**config.mk**
```make
export PLATFORM = asap7
export DESIGN_NAME = oam_dma_ctrl
export DESIGN_NICKNAME = d
export VERILOG_FILES = /design/src/rtl/nes_pkg.sv /design/src/rtl/oam_dma_ctrl.sv
export SDC_FILE = /design/constraint.sdc
export NUM_CORES = 1
export LEC_CHECK = 0
export BUFFER_PORTS_ARGS = -buffer_cell BUFx2_ASAP7_75t_R
export CAP_MARGIN = 20
export CORE_ASPECT_RATIO = 0.75
export CORE_UTILIZATION = 52
export CORNER = BC
export DETAILED_ROUTE_END_ITERATION = 10
export GPL_TIMING_DRIVEN = 0
export PLACE_DENSITY_LB_ADDON = 0.1
export SLEW_MARGIN = 30
export SYNTH_ARGS = -nofsm -noshare
export SYNTH_HDL_FRONTEND = slang
export SYNTH_SLANG_ARGS = --single-unit
export TNS_END_PERCENT = 1
```
**constraint.sdc**
```tcl
# times in ps, capacitances in fF
create_clock -name clk -period 380 [get_ports clk]
set_input_delay 76 -clock clk [delete_from_list [all_inputs] [get_ports clk]]
set_output_delay 76 -clock clk [all_outputs]
set_load 2 [all_outputs]
```
**src/rtl/nes_pkg.sv**
```systemverilog
// Shared NES definitions: OAM DMA state encoding and fixed addresses/sizes.
package nes_pkg;

    // OAM DMA controller states
    typedef enum logic [2:0] {
        DMA_IDLE,
        DMA_HALT,
        DMA_ALIGN,
        DMA_READ,
        DMA_WRITE
    } dma_state_t;

    // CPU register address that starts a sprite DMA
    localparam logic [15:0] OAM_DMA_ADDR = 16'h4014;

    // Number of bytes in PPU OAM
    localparam int OAM_SIZE = 256;

endpackage

```
**src/rtl/oam_dma_ctrl.sv**
```systemverilog
// OAM DMA engine: on a CPU write to the DMA register, halts the CPU and copies
// one page of CPU memory into PPU OAM. Each byte takes a READ cycle followed by
// a WRITE cycle. An optional alignment cycle is inserted when the trigger lands
// on an odd cycle.
module oam_dma_ctrl
    import nes_pkg::*;
#(
    parameter logic [15:0] DMA_REG_ADDR = OAM_DMA_ADDR,
    parameter int          N_BYTES      = OAM_SIZE,     // power of 2, at most 256
    parameter bit          ODD_ALIGN    = 1'b1
) (
    input  logic        clk,
    input  logic        nres_in,
    input  logic [15:0] cpu_addr,
    input  logic [7:0]  cpu_data_out,
    input  logic        cpu_we,
    input  logic [7:0]  mem_rdata,
    output logic        oam_dma,
    output logic [15:0] mem_addr,
    output logic        mem_rd,
    output logic [7:0]  oam_addr,
    output logic [7:0]  oam_data_in,
    output logic        oam_we
);

    // Index of the final byte of a transfer; idx never wraps within a transfer
    localparam logic [7:0] LAST_IDX = 8'(N_BYTES - 1);

    dma_state_t state_reg, state_next;
    logic [7:0] page_reg, page_next;
    logic [7:0] idx_reg, idx_next;
    logic       align_reg, align_next;
    logic       parity_reg;

    logic trigger;

    // The trigger is only honoured while idle; retriggers during a transfer are dropped
    assign trigger = cpu_we && (cpu_addr == DMA_REG_ADDR);

    // Free-running cycle parity, used to decide whether an alignment cycle is needed
    always_ff @(posedge clk or negedge nres_in) begin
        if (!nres_in) begin
            parity_reg <= 1'b0;
        end else begin
            parity_reg <= ~parity_reg;
        end
    end

    // State, page, index and alignment-flag registers
    always_ff @(posedge clk or negedge nres_in) begin
        if (!nres_in) begin
            state_reg <= DMA_IDLE;
            page_reg  <= 8'h00;
            idx_reg   <= 8'h00;
            align_reg <= 1'b0;
        end else begin
            state_reg <= state_next;
            page_reg  <= page_next;
            idx_reg   <= idx_next;
            align_reg <= align_next;
        end
    end

    // Next-state logic: HALT gives the CPU one cycle to finish its write,
    // then optional ALIGN, then READ/WRITE pairs until the last index
    always_comb begin
        state_next = state_reg;
        page_next  = page_reg;
        idx_next   = idx_reg;
        align_next = align_reg;
        case (state_reg)
            DMA_IDLE: begin
                if (trigger) begin
                    page_next  = cpu_data_out;
                    idx_next   = 8'h00;
                    align_next = ODD_ALIGN && parity_reg;
                    state_next = DMA_HALT;
                end
            end
            DMA_HALT: begin
                state_next = align_reg ? DMA_ALIGN : DMA_READ;
            end
            DMA_ALIGN: begin
                state_next = DMA_READ;
            end
            DMA_READ: begin
                state_next = DMA_WRITE;
            end
            DMA_WRITE: begin
                if (idx_reg == LAST_IDX) begin
                    idx_next   = 8'h00;
                    state_next = DMA_IDLE;
                end else begin
                    idx_next   = idx_reg + 8'h01;
                    state_next = DMA_READ;
                end
            end
            default: begin
                state_next = DMA_IDLE;
                idx_next   = 8'h00;
            end
        endcase
    end

    // Moore outputs decoded from the state register; read data passes straight
    // through to OAM during WRITE since memory returns it one cycle after READ
    always_comb begin
        oam_dma     = (state_reg != DMA_IDLE);
        mem_rd      = 1'b0;
        mem_addr    = 16'h0000;
        oam_we      = 1'b0;
        oam_addr    = 8'h00;
        oam_data_in = 8'h00;
        case (state_reg)
            DMA_READ: begin
                mem_rd   = 1'b1;
                mem_addr = {page_reg, idx_reg};
            end
            DMA_WRITE: begin
                oam_we      = 1'b1;
                oam_addr    = idx_reg;
                oam_data_in = mem_rdata;
            end
            default: begin
            end
        endcase
    end

endmodule

```
**asap7_excerpts/config.mk**
```make
# Some lines of asap7/config.mk
# A value set with ?= is a default, which the design's own settings replace.
export DONT_USE_CELLS          = *x1p*_ASAP7* *xp*_ASAP7*
export DONT_USE_CELLS          += SDF* ICG*
export MIN_ROUTING_LAYER       ?= M2
export MIN_CLK_ROUTING_LAYER   ?= M4
export MAX_ROUTING_LAYER       ?= M7
```
**asap7_excerpts/tech.lef**
```lef
# Some lines of asap7/lef/asap7_tech_1x_201209.lef
LAYER M2
  TYPE ROUTING ;
  DIRECTION HORIZONTAL ;
  WIDTH 0.018 ;
  PITCH 0.045 0.036 ;
END M2
LAYER M3
  TYPE ROUTING ;
  DIRECTION VERTICAL ;
  PITCH 0.036 ;
  WIDTH 0.018 ;
END M3
LAYER M4
  TYPE ROUTING ;
  DIRECTION HORIZONTAL ;
  PITCH 0.048 ;
  WIDTH 0.024 ;
END M4
LAYER M5
  TYPE ROUTING ;
  DIRECTION VERTICAL ;
  PITCH 0.048 ;
  WIDTH 0.024 ;
END M5
LAYER M6
  TYPE ROUTING ;
  DIRECTION HORIZONTAL ;
  PITCH 0.064 ;
  WIDTH 0.032 ;
END M6
LAYER M7
  TYPE ROUTING ;
  DIRECTION VERTICAL ;
  PITCH 0.064 ;
  WIDTH 0.032 ;
  TYPE ROUTING ;
  DIRECTION VERTICAL ;
END M7
# Some lines of asap7/lef/asap7sc7p5t_28_R_1x_220121a.lef
SITE asap7sc7p5t
  CLASS CORE ;
  SIZE 0.054 BY 0.270 ;
END asap7sc7p5t
```
**asap7_excerpts/setRC.tcl**
```tcl
# Some lines of asap7/setRC.tcl
# Resistance in kohm and capacitance in fF, per um of wire. Final timing uses extracted values instead.
set_layer_rc -layer M2 -resistance 4.62311E-02 -capacitance 1.84542E-01
set_layer_rc -layer M3 -resistance 3.63251E-02 -capacitance 1.53955E-01
set_layer_rc -layer M4 -resistance 2.03083E-02 -capacitance 1.89434E-01
set_layer_rc -layer M5 -resistance 1.93005E-02 -capacitance 1.71593E-01
set_layer_rc -layer M6 -resistance 1.18619E-02 -capacitance 1.76146E-01
set_layer_rc -layer M7 -resistance 1.25311E-02 -capacitance 1.47030E-01
set_wire_rc -signal -resistance 3.23151E-02 -capacitance 1.73323E-01
set_wire_rc -clock -resistance 5.13971E-02 -capacitance 1.44549E-01
```
**asap7_excerpts/cells.lib**
```liberty
/* An excerpt, not the whole library; the values are those that the flow read. It holds, for a
   selection of cell families, the type with the most total area after synthesis of run 1. It also
   covers part of the worst setup path after synthesis of run 1. Some of that path's arcs have their
   delay table, in full. Further tables are examples, with their first few index points only. Units
   and nominal conditions, the same in each file, are given once. Everything else is left out. */
/* asap7/lib/NLDM/asap7sc7p5t_INVBUF_RVT_FF_nldm_220122.lib.gz */
library (asap7sc7p5t_INVBUF_RVT_FF_nldm_211120) {
  delay_model : table_lookup;
  capacitive_load_unit (1,ff);
  leakage_power_unit : "1pW";
  time_unit : "1ps";
  voltage_unit : "1V";
  input_threshold_pct_fall : 50;
  input_threshold_pct_rise : 50;
  nom_temperature : 0;
  nom_voltage : 0.77;
  output_threshold_pct_fall : 50;
  output_threshold_pct_rise : 50;
  slew_lower_threshold_pct_fall : 10;
  slew_lower_threshold_pct_rise : 10;
  slew_upper_threshold_pct_fall : 90;
  slew_upper_threshold_pct_rise : 90;
  operating_conditions (PVT_0P77V_0C) {
    process : 1;
    temperature : 0;
    voltage : 0.77;
  }
  lu_table_template (delay_template_7x7_x1) {
    variable_1 : input_net_transition;
    variable_2 : total_output_net_capacitance;
  }
  cell (BUFx2_ASAP7_75t_R) {
    area : 0.0729;
    pin (Y) {
      direction : output;
      function : "A";
      max_capacitance : 92.16;
      timing () {
        related_pin : "A";
        timing_sense : positive_unate;
        timing_type : combinational;
        cell_fall (delay_template_7x7_x1) {
          index_1 ("5, 10, 20, 40, 80, 160, 320");
          index_2 ("1.44, 2.88, 5.76, 11.52, 23.04, 46.08, 92.16");
          values ( \
            "13.3951, 15.6055, 19.421, 26.363, 39.8217, 66.6058, 120.096", \
            "15.033, 17.2451, 21.0313, 27.9712, 41.4448, 68.2199, 121.71", \
            "18.1586, 20.3794, 24.1683, 31.066, 44.5322, 71.325, 124.821", \
            "22.9131, 25.2633, 29.1814, 36.1697, 49.6531, 76.4239, 129.922", \
            "29.5341, 32.0679, 36.0939, 43.2757, 56.7233, 83.4518, 136.725", \
            "38.7051, 41.5085, 45.8997, 53.2235, 66.7106, 93.3994, 146.873", \
            "51.8613, 55.0698, 59.9474, 67.7138, 81.4166, 108.192, 161.789" \
          );
        }
      }
    }
    pin (A) {
      direction : input;
      capacitance : 0.577042;
    }
  }
}
/* asap7/lib/NLDM/asap7sc7p5t_OA_RVT_FF_nldm_211120.lib.gz */
library (asap7sc7p5t_OA_RVT_FF_nldm_211120) {
  cell (OA21x2_ASAP7_75t_R) {
    area : 0.10206;
    leakage_power () {
      value : 118.393;
    }
    pin (Y) {
      direction : output;
      function : "(A1 * B) + (A2 * B)";
      max_capacitance : 92.16;
    }
    pin (A1) {
      direction : input;
      capacitance : 0.618357;
    }
    pin (A2) {
      direction : input;
      capacitance : 0.64849;
    }
    pin (B) {
      direction : input;
      capacitance : 0.636321;
    }
  }
}
/* asap7/lib/NLDM/asap7sc7p5t_SIMPLE_RVT_FF_nldm_211120.lib.gz */
library (asap7sc7p5t_SIMPLE_RVT_FF_nldm_250407) {
  cell (AND2x2_ASAP7_75t_R) {
    area : 0.08748;
    cell_leakage_power : 91.3895;
    leakage_power () {
      value : 91.3895;
    }
    pin (Y) {
      direction : output;
      function : "(A * B)";
      max_capacitance : 92.16;
    }
    pin (A) {
      direction : input;
      capacitance : 0.565527;
    }
    pin (B) {
      direction : input;
      capacitance : 0.577011;
    }
  }
  cell (NOR2x1_ASAP7_75t_R) {
    area : 0.08748;
    cell_leakage_power : 45.8729;
    leakage_power () {
      value : 45.8729;
    }
    pin (Y) {
      direction : output;
      function : "(!A * !B)";
      max_capacitance : 46.08;
    }
    pin (A) {
      direction : input;
      capacitance : 1.08944;
    }
    pin (B) {
      direction : input;
      capacitance : 1.10419;
    }
  }
  cell (OR4x1_ASAP7_75t_R) {
    area : 0.10206;
    cell_leakage_power : 68.2901;
    leakage_power () {
      value : 68.2901;
    }
    pin (Y) {
      direction : output;
      function : "(A) + (B) + (C) + (D)";
      max_capacitance : 46.08;
    }
    pin (A) {
      direction : input;
      capacitance : 0.65693;
    }
    pin (B) {
      direction : input;
      capacitance : 0.613645;
    }
    pin (C) {
      direction : input;
      capacitance : 0.612334;
    }
    pin (D) {
      direction : input;
      capacitance : 0.630443;
    }
  }
}
/* asap7/lib/NLDM/asap7sc7p5t_SEQ_RVT_FF_nldm_220123.lib */
library (asap7sc7p5t_SEQ_RVT_FF_nldm_220123) {
  lu_table_template (delay_template_7x7) {
    variable_1 : input_net_transition;
    variable_2 : total_output_net_capacitance;
  }
  power_lut_template (passive_power_template_7x1) {
    variable_1 : input_transition_time;
  }
  cell (DFFASRHQNx1_ASAP7_75t_R) {
    area : 0.37908;
    leakage_power () {
      value : 190.671;
    }
    pin (QN) {
      direction : output;
      function : "IQN";
      max_capacitance : 46.08;
      timing () {
        related_pin : "CLK";
        timing_sense : non_unate;
        timing_type : rising_edge;
        cell_fall (delay_template_7x7) {
          index_1 ("5, 10, 20, 40, 80, 160, 320");
          index_2 ("0.72, 1.44, 2.88, 5.76, 11.52, 23.04, 46.08");
          values ( \
            "36.5224, 40.4407, 46.7566, 56.3899, 71.9257, 99.6584, 153.253", \
            "38.0546, 41.9779, 48.2945, 57.9249, 73.4601, 101.169, 154.744", \
            "40.8568, 44.7739, 51.0991, 60.73, 76.2625, 103.966, 157.508", \
            "45.0069, 48.9207, 55.2367, 64.8754, 80.4174, 108.155, 161.747", \
            "50.5199, 54.4289, 60.7485, 70.3828, 85.9414, 113.695, 167.257", \
            "57.7569, 61.6462, 67.9493, 77.5765, 93.1119, 120.851, 174.49", \
            "66.8251, 70.6945, 76.9778, 86.5942, 102.135, 129.85, 183.41" \
          );
        }
      }
    }
    pin (CLK) {
      direction : input;
      capacitance : 0.503152;
      internal_power () {
        when : "(!D * !RESETN * !SETN * !QN)";
        rise_power (passive_power_template_7x1) {
          index_1 ("5, 10");
          values ( \
            "0.3345, 0.32966" \
          );
        }
      }
    }
    pin (D) {
      direction : input;
      capacitance : 0.623429;
    }
    pin (RESETN) {
      direction : input;
      capacitance : 0.802909;
    }
    pin (SETN) {
      direction : input;
      capacitance : 1.16446;
    }
    ff (IQN,IQNN) {
      clear : "!SETN";
      clocked_on : "CLK";
      next_state : "!D";
      preset : "!RESETN";
    }
  }
}
```
## Word-level counts from Yosys, hierarchy flattened

Cells that the tools add are included.

- Reductions and logical operators: 6
- Mux-type cells: 12
- $mul: 0
- Bitwise logic cells: 2
- Divide/modulo/power cells: 0
- Shifts and indexed selects: 0
- Eq/ne operators: 7
- Add/subtract/negate cells: 1
- Order comparisons: 0

Operators with widths:

| kind | count |
|---|---|
| 2-to-1 mux 8 bit | 4 |
| case mux 8 bit (3 select lines) | 1 |
| == test 16 x 15 -> 1 bit, second input constant | 1 |
| 2-to-1 mux 16 bit | 1 |
| case mux 3 bit (5 select lines) | 1 |
| adder 8 x 1 -> 8 bit, second input constant | 1 |
| == test 8 bit, second input constant | 1 |
| == test 3 x 2 -> 1 bit, second input constant | 2 |
| AND reduction 2 bit | 2 |
| == test 3 x 1 -> 1 bit, second input constant | 1 |
| == test 3 bit, second input constant | 1 |
| zero test 3 bit | 1 |
| 2-to-1 mux 1 bit | 3 |
| 2-to-1 mux 3 bit | 1 |
| nonzero test 3 bit | 1 |
| OR reduction 3 bit | 1 |
| 2-to-1 mux 2 bit | 1 |
| != test 2 bit, second input constant | 1 |
| NOT 1 bit | 2 |
| logical AND 1 bit | 1 |

- Word-level logic and storage cells: 33
- Memory bits (writable): 0
- Latch bits: 0
- Flip-flop bits (word level): 21
- Bits of input ports: 35
- Memories: 0
- ROM bits: 0
- Output and inout bits: 35

## Longest topological paths before layout

Gate-level depths: netlist of run 1.

- Depth after elaboration: 4
- Gate-level depth with buffers: 7
- Gate-level depth less buffers: 5

## Worst setup path before layout of run 1

No wires, ideal clock.

- Path type: flip-flop to output port
- From: register state_reg[0]
- To: output oam_addr[1]
- Setup slack: 141.8 ps
- Buffers on the path: 2
- Required time: 304.0 ps
- Stages on the path, launching flop included: 7
- Arrival time: 162.2 ps
- Cell sequence: DFFASRHQNx1 > NAND2x2 > OR2x2 > BUFx4f > INVx3 > BUFx2 > AND2x2

- Cells in the longest elaborated chain, start to end: 2

RTL lines:

| element | line | RTL |
|---|---|---|
| from (decl) | oam_dma_ctrl.sv:29 | `dma_state_t state_reg, state_next;` |
| from (signal assigned) | oam_dma_ctrl.sv:57 | `state_reg <= state_next;` |
| == test 3 bit | oam_dma_ctrl.sv:114 | `case (state_reg)` |
| 2-to-1 mux 8 bit | oam_dma_ctrl.sv:114 |  |
| to (decl) | oam_dma_ctrl.sv:21 | `output logic [7:0] oam_addr,` |

No other way between the ends.

## Worst setup path in the final report of run 1

- From: register state_reg[0]
- To: output oam_data_in[5]

- Cells in the longest elaborated chain, start to end: 2

RTL lines:

| element | line | RTL |
|---|---|---|
| == test 3 bit | oam_dma_ctrl.sv:114 |  |
| 2-to-1 mux 8 bit | oam_dma_ctrl.sv:114 |  |
| to (decl) | oam_dma_ctrl.sv:22 | `output logic [7:0] oam_data_in,` |

No other way between the ends.

## Cells and area after synthesis of run 1, for the excerpt's cell types

Instances and area:

| cell type | count | area (µm²) |
|---|---|---|
| DFFASRHQNx1 | 21 | 7.961 |
| NOR2x1 | 21 | 1.837 |
| AND2x2 | 18 | 1.575 |
| OA21x2 | 14 | 1.429 |
| OR4x1 | 14 | 1.429 |
| BUFx2 | 2 | 0.146 |
| types not in the excerpt (23) | 64 | 5.992 |
| total | 154 | 20.368 |

## Worst setup path after synthesis of run 1, arc by arc

No wires, ideal clock.

- Path type: flip-flop to output port
- Launch clock arrival: 0.0 ps

Arcs:

| cell type | timing arc | edge in and out | input slew (ps) | fanout | load capacitance (fF) | cell delay (ps) |
|---|---|---|---|---|---|---|
| DFFASRHQNx1 | CLK to QN | rise to fall | 0.0 | 5 | 7.01 | 58.2 |
| NAND2x2 | A to Y | fall to rise | 46.2 | 5 | 3.04 | 20.9 |
| OR2x2 | B to Y | rise to rise | 23.1 | 1 | 1.09 | 17.8 |
| BUFx4f | A to Y | rise to rise | 7.2 | 5 | 6.65 | 16.0 |
| INVx3 | A to Y | rise to fall | 13.1 | 5 | 3.08 | 7.2 |
| BUFx2 | A to Y | fall to fall | 8.4 | 10 | 7.19 | 22.3 |
| AND2x2 | B to Y | fall to fall | 20.7 | 1 | 2.00 | 19.8 |

- Arrival time: 162.2 ps
- Required time: 304.0 ps
- Setup slack: 141.8 ps

==> impl_metrics.tcl, run 1 <==
set metrics [dict create \
    outcome "complete, no violations" \
    grtUsageTotal 0.0744 \
    synth_warnings 1 \
    m4_length_um 64 \
    dp_hpwl_um 337 \
    seqPwrFrac 0.310 \
    routed_wl_um 408 \
    ctsResizeCount 0 \
    layout_commonest_cell "BUFx2" \
    tns_ps 0 \
    dp_cells 281 \
    clock_skew_ps 3.43 \
    layout.cells.non_filler 285 \
    routed.top_layer "M5" \
    crit_required_ps 304 \
    vias_per_cell 5.82 \
    grt_remaining_overflow 0 \
    startpoint_type "flop" \
    synth_top_area_cell "DFFASRHQNx1" \
    leakage_nw 15.4 \
    cts_root_buf "BUFx2" \
    die_w_um 9.23 \
    worstSetupEndpointType "output port" \
    ir_worst_vdd_mv 3.42 \
    timing.fmax_mhz 3330 \
    netlist_area_um2 20.4 \
    synthSimpleGateAreaFrac 0.342 \
    crit_type "reg2out" \
    antennaDiodeCount 0 \
    synth_top_area_share 0.391 \
    start_util 0.553 \
    power_per_cell_area_nw_per_um2 10300 \
    portBuffers 69 \
    path_clk_slew_ps 25 \
    hold_ws_ps 30.3 \
    final_cell_mix "74 x BUFx2, 21 x INVx1, 21 x NOR2x1, 21 x DFFASRHQNx1, 21 x TIEHIx1" \
    combPwrFrac 0.500 \
    core_area_um2 36.8 \
    synth_ff_type "DFFASRHQNx1" \
    antenna_left 0 \
    rrSetupSlack_ps 186 \
    synth_top_cells_by_area "DFFASRHQNx1 39%, NOR2x1 9.0%, AND2x2 7.7%" \
    fillers 190 \
    grt_max_degree 22 \
    cts_sinks 21 \
    grt_pass1_wl_um 684 \
    setup_ws_ps 80.1 \
    wl_m2_um 163 \
    vias 1658 \
    synth_compound_area_frac 0.164 \
    finalSetupViolations 0 \
    finalWeightedCongestion 0.508 \
    fin_crit_ps 300 \
    slew_headroom 0.788 \
    rows 19 \
    switchingPower_w 0.000119 \
    ios 70 \
    wire_per_inst_um 1.43 \
    rsz0062_at_grt "false" \
    clock_power_share 0.190 \
    async_flop_share 1.00 \
    synth.distinct_cells 29 \
    insertion_delay_ps 35 \
    clk_path_buf_depth 2 \
    die_area_um2 68.5 \
    synth_comb_area_leader "simple AND/OR/NAND/NOR gates" \
    drt_iter0_markers 41 \
    drv_cap 0 \
    synth-seq-cells 21 \
    hold_violations 0 \
    cts_tree "done" \
    fin_crit_sh 0.789 \
    dr_wl_m3_um 163 \
    p_int_w 0.000167 \
    cts_hold_buf 0 \
    h-tree-depth 1 \
    cts_buffers 3 \
    postLayoutCoreUtil 0.755 \
    grt_pass1_vias 1595 \
    syn_to_final_growth_pct 36.7 \
    first_pass_iters 2 \
    final_nets 283 \
    drcViolationCount 0 \
    post-cts-setup-buffers 0 \
    die_h_um 7.42 \
    p_sw_frac 0.417 \
    drv_slew 0 \
    max_slew.worst_pin.slew_ps 67.9 \
    worst_ep_arrival_time_ps 224 \
    synth_xor_area_frac 0.00787 \
    layout-drive-gt1-share 0.522 \
    critPathMaxFanout 10 \
    synth-adder-area-share 0 \
    place_ws_ps 122 \
    seq_area_frac_synth 0.391 \
    avgSynthCellArea_um2 0.132 \
    postSynthCellCount 154 \
    hold_class "reg2reg" \
]
==> logic make-up after synthesis <==
| kind of cell | Yosys count |
|---|---|
| simple gates | 70 |
| buf+inv | 31 |
| compound gates | 30 |
| flops | 21 |
| xor+xnor | 1 |
| other cells | 1 |
==> cell type report <==
cell class	instances	area, um^2	area share
inverters	22	0.991	0.0356
flip-flops and latches	21	7.96	0.286
plain buffers	9	0.904	0.0325
well taps	38	1.11	0.0398
clock buffers	4	0.452	0.0162
tie cells	21	0.919	0.0330
repair buffers	69	5.03	0.181
multi-input cells	101	10.5	0.376
==> power by group through the flow <==
stage,clock network (W),logic (W),registers (W)
after floorplan,0,0.000112,0.0000884
after CTS,0.0000547,0.000144,0.0000884
after global routing,0.0000565,0.000149,0.0000894
final,0.0000544,0.000143,0.0000885
after detailed placement,0,0.000144,0.0000902
after global placement,0,0.000142,0.0000900
==> path summary, 6_finish.rpt <==
kind / endpoint / depth (start not counted) / start
min in group asynchronous: parity_reg / 1 / nres_in
max in group asynchronous: idx_reg[0] / 1 / nres_in
min reg2reg: parity_reg / 0 / parity_reg
max reg2reg: idx_reg[1] / 7 / state_reg[1]
max: oam_data_in[5] / 7 / state_reg[0]
min: parity_reg / 0 / parity_reg
==> worst max-delay path: stages, from the launching register on <==
cell and delay, ps:
DFFASRHQNx1 67, NAND2x2 23, OR2x2 19, BUFx4f 16, INVx3 8, BUFx2 21, AND2x2 18, BUFx2 15
==> stage by stage <==
step           area [um^2]  total power, W
6_report              27.8        0.000286
5_1_grt               27.8        0.000295
4_1_cts               27.8        0.000287
3_5_place_dp          27.4        0.000234
3_3_place_gp          27.4        0.000232
2_1_floorplan         21.2        0.000200
==> cells in the mapped netlist, types with 2 or more instances <==
library cell  count
BUFx2             2
OA31x2            2
BUFx4f            3
OR4x1            14
OA21x2           14
INVx1            21
AO21x1            7
OR4x2             3
OAI21x1           3
DFFASRHQNx1      21
AND2x2           18
NOR2x1           21
OA22x2            2
OR3x1             6
BUFx3             3
==> per-layer routing <==
layer / vias up / global-route usage
M3: 135 / 0.128
M2: 826 / 0.171
M5: 0 / 0.0222
M1: 673 / -
M7: - / 0
M4: 24 / 0.0480
M6: 0 / 0
(Power assumes the default switching activity.)
==> inputs of run 2 (changes only) <==
--- a/config.mk
+++ b/config.mk
@@ -8,7 +8,7 @@
 export BUFFER_PORTS_ARGS = -buffer_cell BUFx2_ASAP7_75t_R
 export CAP_MARGIN = 20
 export CORE_ASPECT_RATIO = 0.75
-export CORE_UTILIZATION = 52
+export CORE_UTILIZATION = 49
 export CORNER = BC
 export DETAILED_ROUTE_END_ITERATION = 10
 export GPL_TIMING_DRIVEN = 0
==> constraint.sdc (replaced) <==
# times in ps, capacitances in fF
create_clock -name clk -period 290 [get_ports clk]
set_input_delay 58 -clock clk [delete_from_list [all_inputs] [get_ports clk]]
set_output_delay 58 -clock clk [all_outputs]
set_load 2 [all_outputs]
==> impl_metrics.tcl, run 2 (same netlist as run 1, synthesis figures left out) <==
set metrics [dict create \
    outcome "complete, no violations" \
    grt_max_degree 22 \
    cts_sinks 21 \
    layout-drive-gt1-share 0.526 \
    power_per_cell_area_nw_per_um2 13700 \
    cts_root_buf "BUFx2" \
    final_nets 285 \
    cpMostUsedCell "BUFx2" \
    p_sw_frac 0.414 \
    grt_pass1_vias 1621 \
    routed_wl_um 425 \
    seqPwrFrac 0.295 \
    core_area_um2 39.9 \
    slowest_stage "DFFASRHQNx1" \
    path_clk_slew_ps 28 \
    ctsResizeCount 0 \
    wire_per_inst_um 1.47 \
    cts_hold_buf 0 \
    drt_iter0_markers 42 \
    fin_crit_sh 0.962 \
    clk_path_buf_depth 2 \
    worstSetupEndpointType "output port" \
    tns_ps 0 \
    wl_m2_um 172 \
    final_cell_mix "74 x BUFx2, 21 x INVx1, 21 x NOR2x1, 21 x DFFASRHQNx1, 21 x TIEHIx1" \
    start_util 0.510 \
    antenna_left 0 \
    grt_remaining_overflow 0 \
    dp_hpwl_um 340 \
    p_int_w 0.000225 \
    combPwrFrac 0.515 \
    finalWeightedCongestion 0.506 \
    hold_violations 0 \
    die_w_um 9.44 \
    drv_slew 0 \
    rsz0062_at_grt "false" \
    startpoint_type "flop" \
    drcViolationCount 0 \
    h-tree-depth 1 \
    drv_cap 0 \
    max_slew.worst_pin.slew_ps 70.4 \
    crit_buf_inv 4 \
    die_h_um 7.58 \
    fin_crit_ps 279 \
    first_pass_iters 3 \
    slew_headroom 0.780 \
    max_stage_delay_ps 67 \
    m4_length_um 67 \
    vias_per_cell 5.77 \
    critPathMaxFanout 10 \
    hold_ws_ps 26.6 \
    dr_wl_m3_um 169 \
    crit_type "reg2out" \
    syn_to_final_growth_pct 37.8 \
    ios 70 \
    grtUsageTotal 0.0749 \
    finalSetupViolations 0 \
    crit_required_ps 232 \
    grt_pass1_wl_um 711 \
    die_area_um2 71.6 \
    cts_tree "done" \
    rrSetupSlack_ps 99 \
    ir_worst_vdd_mv 5.49 \
    worst_ep_arrival_time_ps 221 \
    vias 1668 \
    hold_class "in2async" \
    crit_family "flip-flops" \
    crit_chain "NAND2x2 -> OR2x2 -> BUFx4f -> INVx3 -> BUFx2 -> AND2x2 -> BUFx2" \
    antennaDiodeCount 0 \
    clock_skew_ps 3.07 \
    layout_commonest_cell "BUFx2" \
    switchingPower_w 0.000159 \
    timing.fmax_mhz 3580 \
    leakage_nw 15.5 \
    insertion_delay_ps 35 \
    portBuffers 69 \
    clock_power_share 0.190 \
    cts_buffers 3 \
    rows 20 \
]
-- run 2: layer usage --
layer / up-vias / GRT usage / share of wire
M1: 677 / - / -
M2: 845 / 0.184 / 0.40
M3: 118 / 0.128 / 0.40
M4: 28 / 0.0438 / 0.16
M5: 0 / 0.0150 / 0.038
M6: 0 / 0 / 0
M7: - / 0 / 0
-- run 2: path summary, 6_finish.rpt --
path	depth (start not counted)	end	from
setup / recovery	7	oam_data_in[3]	state_reg[1]
hold / removal	1	idx_reg[2]	nres_in
setup reg to reg	7	idx_reg[1]	state_reg[1]
hold reg to reg	0	parity_reg	parity_reg
max in group asynchronous	1	page_reg[2]	nres_in
min in group clk	0	parity_reg	parity_reg
-- run 2: area by class of cell --
| class | count | area [um^2] |
|---|---|---|
| buffer | 9 | 0.904 |
| clock buffer | 4 | 0.452 |
| fill | 241 | 11.9 |
| inverter | 22 | 0.991 |
| multi-input combinational | 101 | 10.5 |
| sequential | 21 | 7.96 |
| tap | 40 | 1.17 |
| tie | 21 | 0.919 |
| timing repair buffer | 71 | 5.21 |
-- run 2: power by group through the flow --
stage	sequential [W]	combinational, W	clock, W
after floorplan	0.000116	0.000147	0
after global placement	0.000118	0.000187	0
after detailed placement	0.000118	0.000188	0
after CTS	0.000116	0.000188	0.0000730
after global routing	0.000115	0.000206	0.0000760
final	0.000113	0.000198	0.0000728
-- run 2: what timing repair did --
item                                    CTS  global route
endpoints found under the setup margin    0             9
endpoints found under the hold margin     0             0
setup buffers                             0             2
-- run 2: metrics by stage --
step	setup slack (ps)	total power, W	instance area (um^2)	cells	util
after detailed placement	49.6	0.000306	27.4	283	0.687
final	11.1	0.000384	28.1	289	0.703
after global placement	50.4	0.000305	27.4	283	0.687
after global routing	2.60	0.000397	28.1	289	0.703
after CTS	6.51	0.000377	27.9	287	0.698
after floorplan	69.8	0.000263	21.2	174	-
==> inputs of run 3 (changes only) <==
--- a/config.mk
+++ b/config.mk
@@ -12,7 +12,9 @@
 export CORNER = BC
 export DETAILED_ROUTE_END_ITERATION = 10
 export GPL_TIMING_DRIVEN = 0
+export MAX_ROUTING_LAYER = M5
 export PLACE_DENSITY_LB_ADDON = 0.1
+export REMOVE_ABC_BUFFERS = 1
 export SLEW_MARGIN = 30
 export SYNTH_ARGS = -nofsm -noshare
 export SYNTH_HDL_FRONTEND = slang
==> impl_metrics.tcl, run 3 (same netlist as run 1, synthesis figures left out) <==
set metrics [dict create \
    grtUsageTotal 0.0993 \
    final_cell_mix "73 x BUFx2, 21 x INVx1, 21 x NOR2x1, 21 x DFFASRHQNx1, 21 x TIEHIx1" \
    dp_hpwl_um 329 \
    rows 20 \
    cts_root_buf "BUFx2" \
    die_h_um 7.58 \
    grt_use_m2 0.173 \
    path_clk_slew_ps 25 \
    leakage_nw 13.9 \
    ir_worst_vdd_mv 3.89 \
    hold_violations 0 \
    use_m3 0.138 \
    core_area_um2 39.9 \
    fin_crit_sh 0.937 \
    power_per_cell_area_nw_per_um2 12600 \
    regArea_um2 7.96 \
    die_area_um2 71.6 \
    worstSetupEndpointType "output port" \
    multiInputGateArea_um2 10.5 \
    vias 1658 \
    cts_buffers 3 \
    worst_ep_arrival_time_ps 214 \
    start_util 0.510 \
    routed_wl_um 419 \
    clk_path_buf_depth 2 \
    antenna_left 0 \
    antennaDiodeCount 0 \
    drv_slew 0 \
    slew_headroom 0.733 \
    startpoint_type "flop" \
    portBuffers 69 \
    setup_ws_ps 18.3 \
    post-cts-setup-buffers 0 \
    cts_hold_buf 0 \
    ios 70 \
    final_nets 274 \
    fillers 246 \
    hold_class "in2async" \
    drv_cap 0 \
    wire_per_inst_um 1.51 \
    place_ws_ps 46.8 \
    grt_pass1_vias 1674 \
    crit_required_ps 232 \
    timing.fmax_mhz 3680 \
    syn_to_final_growth_pct 31.8 \
    vias_per_cell 5.96 \
    layout-drive-gt1-share 0.508 \
    crit_type "reg2out" \
    outcome "complete, no violations" \
    fin_crit_ps 272 \
    grt_remaining_overflow 0 \
    cts_tree "done" \
    h-tree-depth 1 \
    use_m4 0.0374 \
    drcViolationCount 0 \
    grt_most_used_layer "M2" \
    drt_iter0_markers 37 \
    finalWeightedCongestion 0.575 \
    die_w_um 9.44 \
    insertion_delay_ps 35 \
    cts_sinks 21 \
    finalSetupViolations 0 \
    first_pass_iters 2 \
    tns_ps 0 \
    rsz0062_at_grt "false" \
    critPathMaxFanout 23 \
    power.total_w 0.000337 \
    grt_max_degree 24 \
    clock_skew_ps 3.25 \
    layout_commonest_cell "BUFx2" \
    max_slew.worst_pin.slew_ps 85.4 \
    grt_pass1_wl_um 707 \
]
-- run 3: changes by cell type in the layout (fill, tap and decap cells not counted) --
cell	change
BUFx12	-1
BUFx2	-1
BUFx3	-5
BUFx4f	-3
BUFx6f	-1
OR3x1	-1
OR3x2	+1
-- run 3: power by group --
part / switching (W) / internal, W / leakage (nW)
Sequential: 0.0000327 / 0.0000905 / 2.19
Clock: 0.0000337 / 0.0000185 / 0.174
Combinational: 0.0000847 / 0.0000770 / 11.6
-- run 3: layer usage --
| metal | share of wire | vias to the layer above | wire (um) |
|---|---|---|---|
| M1 | - | 655 | - |
| M3 | 0.42 | 119 | 175 |
| M2 | 0.40 | 842 | 168 |
| M5 | 0.064 | 0 | 27 |
| M6 | 0 | 0 | 0 |
| M4 | 0.11 | 42 | 46 |
| M7 | 0 | - | 0 |
-- run 3: area by class of cell --
type,count,area share
timing repair buffer,69,0.187
inverter,22,0.0369
multi-input combinational,101,0.391
sequential,21,0.297
tie,21,0.0342
clock buffer,4,0.0109
tap,40,0.0435
-- run 3: worst paths after layout --
path / start / to / slack, ps / depth (start not counted)
max: state_reg[0] / oam_addr[0] / 18 / 5
min: nres_in / idx_reg[5] / 28 / 1
max reg2reg: state_reg[2] / page_reg[4] / 96 / 4
min reg2reg: parity_reg / parity_reg / 30 / 0
max in group asynchronous: nres_in / page_reg[2] / 246 / 1
min in group clk: parity_reg / parity_reg / 30 / 0
-- run 3: what timing repair did --
item	CTS	global route
resized for setup	0	1
endpoints found under the hold margin	0	0
endpoints found under the setup margin	0	17
-- run 3: worst max-delay path, stage by stage (launching register included) --
cell	delay (ps)
DFFASRHQNx1	66
NAND2x2	22
OR2x2	27
INVx3	20
AND2x2	23
BUFx2	16
-- run 3: metrics by stage --
step           utilization  std cells  hold WS, ps  cell area [um^2]
2_1_floorplan            -        165         28.7              20.3
3_3_place_gp         0.664        274         30.0              26.5
3_5_place_dp         0.664        274         30.2              26.5
4_1_cts              0.672        278         29.0              26.8
5_1_grt              0.672        278         27.7              26.8
6_report             0.672        278         27.7              26.8
